--- src/rtl/led_fade_pkg.sv ---
// Shared types and default constants for the LED PWM fader.
package led_fade_pkg;

  localparam int unsigned DEF_PWM_BITS  = 8;
  localparam int unsigned DEF_FADE_STEP = 1;

  typedef enum logic [1:0] {
    ST_OFF     = 2'd0,
    ST_RISING  = 2'd1,
    ST_ON      = 2'd2,
    ST_FALLING = 2'd3
  } ch_state_t;

endpackage

--- src/rtl/led_fade_channel.sv ---
// One LED channel: fade state, brightness level, duty mapping and PWM compare.
// Optional gamma duty curve is enabled with `define LED_PWM_FADER_GAMMA_EN.
module led_fade_channel
  import led_fade_pkg::*;
#(
  parameter int unsigned PWM_BITS  = DEF_PWM_BITS,
  parameter int unsigned FADE_STEP = DEF_FADE_STEP
) (
  input  logic                clk,
  input  logic                rst_n,
  input  logic                target,
  input  logic                tick,
  input  logic [PWM_BITS-1:0] pwm_cnt,
  output logic                led,
  output logic                active
);

  localparam logic [PWM_BITS:0] MAX_EXT  = {1'b0, {PWM_BITS{1'b1}}};
  localparam logic [PWM_BITS:0] STEP_EXT = (PWM_BITS+1)'(FADE_STEP);

  ch_state_t           state, state_nx;
  logic [PWM_BITS-1:0] level, level_nx;
  logic [PWM_BITS:0]   sum, diff;
  logic [PWM_BITS-1:0] duty;
  logic                full_on;

  // State and level registers.
  always_ff @(posedge clk or negedge rst_n) begin
    if (!rst_n) begin
      state <= ST_OFF;
      level <= '0;
    end else begin
      state <= state_nx;
      level <= level_nx;
    end
  end

  // Next state: a tick steps toward the current target (one bit of headroom
  // catches overflow/borrow so saturation never wraps); otherwise only the
  // fade direction follows the target.
  always_comb begin
    state_nx = state;
    level_nx = level;
    sum      = {1'b0, level} + STEP_EXT;
    diff     = {1'b0, level} - STEP_EXT;
    if (tick) begin
      if (target) begin
        if (sum >= MAX_EXT) begin
          level_nx = '1;
          state_nx = ST_ON;
        end else begin
          level_nx = sum[PWM_BITS-1:0];
          state_nx = ST_RISING;
        end
      end else begin
        if (diff[PWM_BITS] || diff == '0) begin
          level_nx = '0;
          state_nx = ST_OFF;
        end else begin
          level_nx = diff[PWM_BITS-1:0];
          state_nx = ST_FALLING;
        end
      end
    end else if (target && (state == ST_OFF || state == ST_FALLING)) begin
      state_nx = ST_RISING;
    end else if (!target && (state == ST_ON || state == ST_RISING)) begin
      state_nx = ST_FALLING;
    end
  end

`ifdef LED_PWM_FADER_GAMMA_EN
  logic [2*PWM_BITS-1:0] sq;
  assign sq      = {{PWM_BITS{1'b0}}, level} * {{PWM_BITS{1'b0}}, level};
  assign duty    = PWM_BITS'(sq >> PWM_BITS);
  assign full_on = (level == '1);
`else
  assign duty    = level;
  assign full_on = 1'b0;
`endif

  assign active = (state == ST_RISING) || (state == ST_FALLING);

  // Registered PWM drive; ON/OFF override the compare.
  always_ff @(posedge clk or negedge rst_n) begin
    if (!rst_n) begin
      led <= 1'b0;
    end else begin
      case (state)
        ST_ON:   led <= 1'b1;
        ST_OFF:  led <= 1'b0;
        default: led <= full_on | (pwm_cnt < duty);
      endcase
    end
  end

endmodule

--- src/rtl/led_pwm_fader.sv ---
// Four-channel LED PWM fader: shared PWM counter, per-channel faders, busy flag.
// Gamma duty curve per channel is selected with `define LED_PWM_FADER_GAMMA_EN.
module led_pwm_fader
  import led_fade_pkg::*;
#(
  parameter int unsigned PWM_BITS  = DEF_PWM_BITS,
  parameter int unsigned FADE_STEP = DEF_FADE_STEP
) (
  input  logic       i_clk,
  input  logic       i_reset_n,
  input  logic [3:0] i_pattern,
  input  logic       i_tick,
  output logic [3:0] o_leds,
  output logic       o_busy
);

  logic [PWM_BITS-1:0] pwm_cnt;
  logic [3:0]          active;

  // Free-running PWM counter shared by all channels.
  always_ff @(posedge i_clk or negedge i_reset_n) begin
    if (!i_reset_n) pwm_cnt <= '0;
    else            pwm_cnt <= pwm_cnt + 1'b1;
  end

  genvar k;
  for (k = 0; k < 4; k++) begin : g_ch
    led_fade_channel #(
      .PWM_BITS  (PWM_BITS),
      .FADE_STEP (FADE_STEP)
    ) u_ch (
      .clk     (i_clk),
      .rst_n   (i_reset_n),
      .target  (i_pattern[k]),
      .tick    (i_tick),
      .pwm_cnt (pwm_cnt),
      .led     (o_leds[k]),
      .active  (active[k])
    );
  end

  // Busy while any channel is mid-fade.
  always_ff @(posedge i_clk or negedge i_reset_n) begin
    if (!i_reset_n) o_busy <= 1'b0;
    else            o_busy <= |active;
  end

endmodule

--- config.mk ---
export PLATFORM = ihp-sg13g2
export DESIGN_NAME = led_pwm_fader
export DESIGN_NICKNAME = d
export VERILOG_FILES = /design/src/rtl/led_fade_pkg.sv /design/src/rtl/led_fade_channel.sv /design/src/rtl/led_pwm_fader.sv
export SDC_FILE = /design/constraint.sdc
export NUM_CORES = 1
export LEC_CHECK = 0
export ABC_AREA = 1
export ABC_CLOCK_PERIOD_IN_PS = 2009
export BUFFER_PORTS_ARGS = -buffer_cell sg13g2_buf_2
export CAP_MARGIN = 15
export CORE_UTILIZATION = 40
export DETAILED_ROUTE_END_ITERATION = 8
export SYNTH_ARGS = -nofsm -noshare
export SYNTH_HDL_FRONTEND = slang
export SYNTH_SLANG_ARGS = --single-unit
--- constraint.sdc ---
create_clock -name i_clk -period 2.01 [get_ports i_clk]
set_input_delay 0.603 -clock i_clk [delete_from_list [all_inputs] [get_ports i_clk]]
set_output_delay 0.603 -clock i_clk [all_outputs]
set_load 0.05 [all_outputs]
==> flow_summary.yaml, run 1 <==
clock_network:
  cts_resized: 0
  cts_buffers: 9
  cts_setup_buffers: 0
  root_buffer: "buf_4"
  holdBufCountCts: 0
  clk_pin_slew_ps: 60
  clk_latency_ps: 240
  cts_buffer_depth: 2
  cts_tree: "done"
  cts_sinks: 53
  h-tree-depth: 3
global_routing:
  use_metal2: 0.1615
  grt-ovfl-total: 0
  grt-busiest-layer: "Metal2"
  grt_usage: 0.06662
  globalRoutemetal3Util: 0.1092
  grt_pass1_vias: 3820
  grt_pass1_wl_um: 22860
  use_metal4: 0.001266
  antenna_found_initial: 0
  grt_max_degree: 9
sta:
  hold_violations: 0
  worst_pin_slew_ps: 249.4
  finalWorstSetupSlack_ps: 595.7
  period_needed_ps: 1414
  rsz0062_at_grt: "no"
  drv_fanout: 0
  max_slew_margin: 0.9005
  skew_ps: 7.480
  setup_violations: 0
  maxSlewViolCount: 0
  tns_ps: 0
  fmax_ghz: 0.7071
  min_period_over_period: 0.7036
run_status:
  outcome: "finished clean"
critical_path:
  required_ps: 2120
  critical_path_arrival_ps: 1520
  startpoint: "g_ch[1].u_ch.duty[1]"
  rr_worst_depth: 8
  end_kind: "register"
  start_kind: "register"
  r2r_slack_ps: 600
  path_class: "register to register"
  r2r-start: "g_ch[1].u_ch.duty[1]"
  cp_max_fo: 8
floorplan:
  die_h_um: 169.9
  fp-row-count: 35
  start_util: 0.4096
  dieArea_mm2: 0.02888
  fp.coreArea_mm2: 0.01778
  die_w_um: 169.9
  io_pins: 12
  taps: 0
power:
  power.internal_w: 0.002036
  p_leak_nw: 669.7
  pwr-share-clk: 0.144
  fin_total_pwr_w: 0.002874
  seqPwrFrac: 0.611
  comb_power_share: 0.244
  p_sw_w: 0.0008373
  powerDensity_mw_per_mm2: 393.8
  switching_share: 0.2913
  vdd_ir_drop_max_mv: 3.687
place:
  portBuffers: 11
  dp.cells: 602
  dp_hpwl_um: 10290
  place_ws_ps: 573.3
  gp_congestion: 0.4594
finish:
  fin_nets: 620
  finalNonFillerCells: 614
  seqCellArea_mm2: 0.002596
  multi_input_area_mm2: 0.003876
  areaGrowthSynthToFinish_pct: 0.1993
  drive_above_1_share: 0.07655
  antenna_cells: 0
  filler_cell_count: 1178
  utilization: 0.4104
synthesis:
  netlist_instances: 603
  yosys_warnings: 1
  ys_seq_elements: 53
  synthTopCellsByArea: "dfrbpq_1 36%, nand2_1 14%, nor2_1 7.2%, a21oi_1 7.1%, nand3_1 6.2%"
  synth_common_cells: "137 x nand2_1, 72 x nor2_1, 67 x inv_1"
  synth_nets: 610
  yosysMostFrequentCell: "nand2_1"
  yosysUniqueCellTypes: 25
  synth_top_area_cell: "dfrbpq_1"
  ys.flop_type: "dfrbpq_1"
  yosysTopAreaCellShare: 0.3565
  ys_seq_area_frac: 0.3565
  syn_area_per_cell_um2: 12.08
  syn_area_mm2: 0.007283
route:
  wire_per_inst_um: 21.85
  drt_pass1_iterations: 4
  drcViolationCount: 0
  ant_nets: 0
  routed_wl_um: 13420
  drt-initial-drc-count: 308
  via_per_inst: 6.217
  vias: 3817
worst_hold_path:
  whs_path_depth: 1
  min_from: "pwm_cnt[0]"
  hold_class: "register to register"
run:
  maxCapViolCount: 0
[power by group through the flow]
stage	sequential [W]	clock [W]	combinational (W)
5_1_grt	0.00178	0.000472	0.000800
6_report	0.00176	0.000414	0.000703
3_5_place_dp	0.00178	0	0.000695
2_1_floorplan	0.00168	0	0.000706
4_1_cts	0.00176	0.000428	0.000700
3_3_place_gp	0.00178	0	0.000683
[cell type report]
| cell class | count | area share |
|---|---|---|
| clock buffer | 9 | 0.01790 |
| clock inverter | 3 | 0.002238 |
| inverter | 70 | 0.05296 |
| multi-input combinational | 442 | 0.5311 |
| sequential | 53 | 0.3558 |
| timing repair buffer | 37 | 0.04003 |
[routing by layer]
metal	part of all wire	vias up	wire length, um
Metal1	-	1996	-
Metal4	0.041	0	554
Metal3	0.46	71	6207
Metal2	0.50	1750	6653
Metal5	0	-	0
[cell usage in the layout, fill, tap and decap left out, drive strengths merged]
cell type  synthesis  layout
nand2b             2       2
nor2              85      85
a21o               1       1
xor2               6       6
nor2b             11      11
a21oi             58      58
o21ai             23      23
xnor2             19      19
a22oi             23      23
nand3             50      50
and2               3       3
inv               70      73
nand3b             1       1
nand4              9       9
nand2            145     145
nor3               6       6
dfrbpq            53      53
buf               38      46
[worst paths after layout]
kind / end
setup / recovery: g_ch[1].u_ch.duty[0]
hold / removal: pwm_cnt[1]
setup reg to reg: g_ch[1].u_ch.duty[0]
hold reg to reg: pwm_cnt[1]
max in group asynchronous: g_ch[2].u_ch.duty[0]
min in group asynchronous: g_ch[1].u_ch.duty[7]
[per-stage QoR]
| stage | hold slack [ps] | cell area (um^2) |
|---|---|---|
| after floorplan | 277.5 | 7283 |
| after global placement | 287.2 | 7151 |
| after detailed placement | 300.0 | 7151 |
| after CTS | 310.6 | 7298 |
| after global routing | 334.2 | 7298 |
| final | 315.8 | 7298 |
[worst max-delay path: stages, from the launching register on]
cell and delay [ps]:
dfrbpq_1 290, nand3_1 170, nor2_2 130, nand4_1 240, nand2_2 100, nand2_1 90, nor2_2 120, nor2_1 50
o21ai_1 90
[kinds of logic after synthesis]
group                     count (synthesis)  synth area share
AOI/OAI and AO/OA                       105            0.1377
xor gates and xnor gates                 25           0.04983
and+or+nand+nor                         312            0.3446
buffers and inverters                   108            0.1114
DFF                                      53            0.3565
[state kept, by name, summed over array words and instances, names as in the netlist]
register         flops
o_busy               1
g_ch.u_ch.state      8
g_ch.u_ch.led        4
g_ch.u_ch.duty      32
pwm_cnt              8
(Power assumes the default switching activity.)
==> inputs of run 2 (changes only) <==
- ABC_AREA: 1 -> 0
- ABC_CLOCK_PERIOD_IN_PS: 2009 -> 1200
- clock period: 2.01 -> 1.2 ns (I/O delays scaled with it)
==> run 2 against run 1 <==
Core utilization increased by 2.3 points. Global-route usage about the same. Critical path depth shrank 2. Combinational power grew to 3.1 times the previous value. Flip-flop and latch count unchanged. Clock power is 69% higher. Maximum frequency up 21%. Die area down 0.16%. Non-clock buffer count is 55 higher. Clock skew increased by 5.3 ps. Worst hold slack better by 21 ps.
==> flow_summary.yaml, run 2 <==
synthesis:
  ys_seq_area_frac: 0.3572
  syn_area_per_cell_um2: 13.61
  synth_common_cells: "70 x o21ai_1, 53 x dfrbpq_1, 41 x a21oi_1"
  yosysMostFrequentCell: "o21ai_1"
  yosysTopAreaCellShare: 0.3572
  synthTopCellsByArea: "dfrbpq_1 36%, o21ai_1 8.7%, a21oi_1 5.1%, nand2_1 3.5%, nand2b_1 3.2%"
  synth_top_area_cell: "dfrbpq_1"
  syn_area_mm2: 0.007268
  ys_seq_elements: 53
  synth_compound_area_frac: 0.2243
  synthMuxAreaShare: 0.01498
  synth-xor-area-share: 0.02796
  yosysUniqueCellTypes: 33
  synth_comb_area_leader: "simple AND/OR/NAND/NOR gates"
  synth_simple_gate_area_share: 0.2739
  synth_nets: 541
  netlist_instances: 534
  yosys_warnings: 1
  ys.flop_type: "dfrbpq_1"
finish:
  final_cell_mix: "70 x o21ai_1, 65 x buf_1, 50 x dfrbpq_1"
  fin_nets: 587
  design_area_mm2: 0.007699
  final_common_cell: "o21ai_1"
  drive_above_1_share: 0.09983
  areaGrowthSynthToFinish_pct: 5.916
  finalNonFillerCells: 581
  largest_reg_flops: 32
  antenna_cells: 0
floorplan:
  dieArea_mm2: 0.02883
  die_w_um: 169.8
  die_h_um: 169.8
  fp-row-count: 35
  start_util: 0.4088
  io_pins: 12
  fp.coreArea_mm2: 0.01778
  taps: 0
global_routing:
  use_metal2: 0.1737
  grt-ovfl-total: 0
  grt_pass1_wl_um: 22850
  grt_max_degree: 9
  grt_usage: 0.06689
  grt-busiest-layer: "Metal2"
  globalRoutemetal3Util: 0.1018
  antenna_found_initial: 0
  grt_pass1_vias: 3746
  use_metal4: 0
sta:
  skew_ps: 12.80
  worst_pin_slew_ps: 270.9
  maxSlewViolCount: 0
  drv_fanout: 0
  tns_ps: 0
  max_slew_margin: 0.8920
  min_period_over_period: 0.9711
  hold_violations: 0
  setup_violations: 0
  fmax_ghz: 0.8581
  period_needed_ps: 1165
place:
  portBuffers: 11
  gp_congestion: 0.4751
  post_dp_cell_area_mm2: 0.007475
  dp_hpwl_um: 10850
  dp.cells: 563
critical_path:
  critical_path_arrival_ps: 1290
  required_ps: 1330
  cp_max_fo: 5
  path_class: "register to register"
  end_kind: "register"
  slowest_delay_ps: 250
  cp_slowest_cell: "dfrbpq_1"
  rr_worst_depth: 6
  crit_chain: "and4_1, nand4_1, buf_2, or2_1, a21oi_2, mux2_1"
  start_kind: "register"
power:
  powerDensity_mw_per_mm2: 827.5
  p_leak_nw: 650.9
  fin_total_pwr_w: 0.006370
  vdd_ir_drop_max_mv: 11.70
clock_network:
  root_buffer: "buf_4"
  h-tree-depth: 3
  cts_buffers: 9
  cts_tree: "done"
  clk_latency_ps: 240
  cts_sinks: 53
  cts_buffer_depth: 2
  clk_pin_slew_ps: 50
route:
  via_per_inst: 6.757
  routed_wl_um: 14090
  vias: 3926
  wl_metal4_um: 571
  ant_nets: 0
  drcViolationCount: 0
  drt-initial-drc-count: 305
  drt_pass1_iterations: 5
  wire_per_inst_um: 24.25
  dr_wl_metal3_um: 6028
  routedLengthmetal2_um: 7480
worst_hold_path:
  whs_path_depth: 1
  hold_class: "register to register"
run_status:
  outcome: "finished clean"
run:
  maxCapViolCount: 0
[run 2: changes by cell type after synthesis, moves of 24 or more]
cell	delta
nand3_1	-29
nor2_1	-42
o21ai_1	+47
nand2_1	-102
nand2b_1	+24
inv_1	-32
[run 2: metrics by stage]
step | util | setup WS [ps] | hold WS (ps)
after floorplan | - | 87.52 | 310.7
after global placement | 0.4204 | 68.46 | 328.2
after detailed placement | 0.4204 | 56.14 | 335.1
after CTS | 0.4287 | 30.87 | 346.9
after global routing | 0.4330 | -56.46 | 355.4
final | 0.4330 | 34.68 | 336.8
[run 2: path summary, 6_finish.rpt]
path	start	end	slack (ps)
min reg2reg	pwm_cnt[6]	pwm_cnt[6]	340
min in group asynchronous	i_reset_n	g_ch[2].u_ch.duty[1]	410
max in group asynchronous	i_reset_n	g_ch[3].u_ch.state[0]	540
max	g_ch[1].u_ch.duty[6]	g_ch[1].u_ch.duty[0]	30
max reg2reg	g_ch[1].u_ch.duty[6]	g_ch[1].u_ch.duty[0]	30
min	pwm_cnt[6]	pwm_cnt[6]	340
[run 2: layout make-up]
class | count | area [um^2]
multi-input combinational | 389 | 3948
fill | 1160 | 10080
clock buffer | 9 | 130.6
inverter | 35 | 190.5
timing repair buffer | 92 | 811.0
clock inverter | 3 | 16.33
sequential | 53 | 2602
[run 2: cell families (layout without fill, tap and decap cells)]
group                     count (synthesis)  count (layout)
AOI/OAI and AO/OA                       160             160
xor gates and xnor gates                 14              14
buffers and inverters                    92             139
DFF                                      53              53
muxes                                     6               6
and+or+nand+nor                         209             209
[run 2: what timing repair did]
item,4_1_cts,5_1_grt
resized for setup,0,6
hold buffers,0,0
endpoints found under the setup margin,0,16
hold endpoints to repair,0,0
setup buffers,0,6
[run 2: routing by layer]
layer,share of wire,vias up
Metal5,0.00057,-
Metal4,0.041,2
Metal3,0.43,129
Metal2,0.53,1776
Metal1,-,2019
[run 2: worst max-delay path, delay by kind of cell (launching register included)]
family | cells | cell delay (ps)
buf+inv | 1 | 140
simple gates | 3 | 510
mux | 1 | 90
compound gates | 1 | 80
flops | 1 | 250
[run 2: report_power, final]
group,total [W],internal [W],switching (W)
Sequential,0.00349,0.00301,0.000480
Clock,0.000701,0.000285,0.000415
Combinational,0.00218,0.000930,0.00125
==> inputs of run 3 (changes only) <==
- MAX_ROUTING_LAYER: not set -> Metal4
- SETUP_SLACK_MARGIN: not set -> 0.2
==> run 3 against run 2 <==
Core utilization rose by 5.9 points. Cell count rose by 14%. Clock-buffer cell count did not move. Power rose by 13%. Global-route usage rose by 3.3 points. Worst setup slack improved by 67 ps. Clock skew fell by 7.5 ps. Sequential power barely moved. Register-to-register slack improved by 70 ps. Critical path type unchanged. Largest power group unchanged. Highest routed layer is now Metal4.
==> flow_summary.yaml, run 3 (same netlist as run 2, synthesis figures left out) <==
route:
  routed_wl_um: 15690
  drt_pass1_iterations: 4
  vias: 4361
  wire_per_inst_um: 23.77
  drcViolationCount: 0
  drt-initial-drc-count: 275
  ant_nets: 0
  via_per_inst: 6.608
critical_path:
  critical_path_arrival_ps: 1210
  start_kind: "register"
  path_class: "register to register"
  required_ps: 1310
  end_kind: "register"
  cp_max_fo: 4
clock_network:
  cts_buffers: 9
  cts_buffer_depth: 2
  clk_latency_ps: 240
  h-tree-depth: 3
  root_buffer: "buf_4"
  cts_sinks: 53
  cts_tree: "done"
  clk_pin_slew_ps: 50
global_routing:
  grt_pass1_wl_um: 24720
  grt_pass1_vias: 3983
  grt_max_degree: 9
  grt-ovfl-total: 0
  antenna_found_initial: 0
  grt_usage: 0.09946
power:
  powerDensity_mw_per_mm2: 820.2
  fin_total_pwr_w: 0.007175
  p_leak_nw: 609.1
  vdd_ir_drop_max_mv: 7.823
sta:
  setup_violations: 0
  maxSlewViolCount: 0
  skew_ps: 5.276
  hold_violations: 0
  worst_pin_slew_ps: 218.6
  min_period_over_period: 0.9151
  tns_ps: 0
  fmax_ghz: 0.9107
  rsz0062_at_grt: "yes"
  max_slew_margin: 0.9128
  drv_fanout: 0
  period_needed_ps: 1098
floorplan:
  dieArea_mm2: 0.02883
  fp-row-count: 35
  die_h_um: 169.8
  fp.coreArea_mm2: 0.01778
  io_pins: 12
  taps: 0
  start_util: 0.4088
  die_w_um: 169.8
finish:
  multi_input_area_mm2: 0.004144
  fin_nets: 666
  areaGrowthSynthToFinish_pct: 20.34
  antenna_cells: 0
  largest_reg_flops: 32
  drive_above_1_share: 0.2530
  final_cell_mix: "110 x buf_1, 70 x o21ai_1, 42 x buf_2"
  filler_cell_count: 1069
  seqCellArea_mm2: 0.002660
  final_common_cell: "buf_1"
place:
  gp_congestion: 0.5451
  portBuffers: 11
  dp_hpwl_um: 10620
run:
  maxCapViolCount: 0
worst_hold_path:
  hold_class: "register to register"
run_status:
  outcome: "finished clean"
## run 3: final cells by class
type,instances,share of cell area
multi-input combinational,389,0.4738
clock inverter,3,0.001867
inverter,35,0.02344
clock buffer,9,0.01493
timing repair buffer,171,0.1819
sequential,53,0.3041
## run 3: layer usage
layer / global-route usage / wire, um
Metal2: 0.1916 / 8279
Metal3: 0.1040 / 6298
Metal4: 0.001424 / 1106
Metal5: - / 0
## run 3: power by group
part	total (W)	internal, W	switching (W)
clock	0.000699	0.000285	0.000413
combinational	0.00300	0.00141	0.00159
sequential	0.00348	0.00308	0.000394
## run 3: final timing paths
kind	startpoint	to	slack, ps	cells past startpoint
worst max register to register	g_ch[0].u_ch.duty[3]	g_ch[0].u_ch.duty[5]	100	7
worst min register to register	g_ch[1].u_ch.state[1]	g_ch[1].u_ch.state[0]	350	2
max in group asynchronous	i_reset_n	o_busy	520	2
worst max-delay path	g_ch[0].u_ch.duty[3]	g_ch[0].u_ch.duty[5]	100	7
worst min-delay path	g_ch[1].u_ch.state[1]	g_ch[1].u_ch.state[0]	350	2
min in group asynchronous	i_reset_n	g_ch[0].u_ch.duty[3]	390	1
## run 3: critical path: stages (launching register included)
cell,delay [ps]
dfrbpq_2,210
buf_8,80
nor4_2,180
buf_2,130
nand2_2,80
o21ai_1,100
nand2_1,80
o21ai_1,100
## run 3: timing repair
action	in CTS	in global routing
pin swaps	22	59
setup buffers	26	62
hold buffers	0	0
endpoints found under the setup margin	40	43
gates resized for setup	53	62
## run 3: through the flow
| stage | setup slack, ps | utilization | cell area [um^2] | instances | hold slack (ps) |
|---|---|---|---|---|---|
| after floorplan | 189.1 | - | 7308 | 534 | 310.7 |
| after global placement | 92.08 | 0.4190 | 7450 | 560 | 325.8 |
| after detailed placement | 44.92 | 0.4190 | 7450 | 560 | 337.7 |
| after CTS | 147.7 | 0.4487 | 7978 | 598 | 326.0 |
| after global routing | 54.19 | 0.4919 | 8747 | 660 | 379.1 |
| final | 101.9 | 0.4919 | 8747 | 660 | 345.6 |
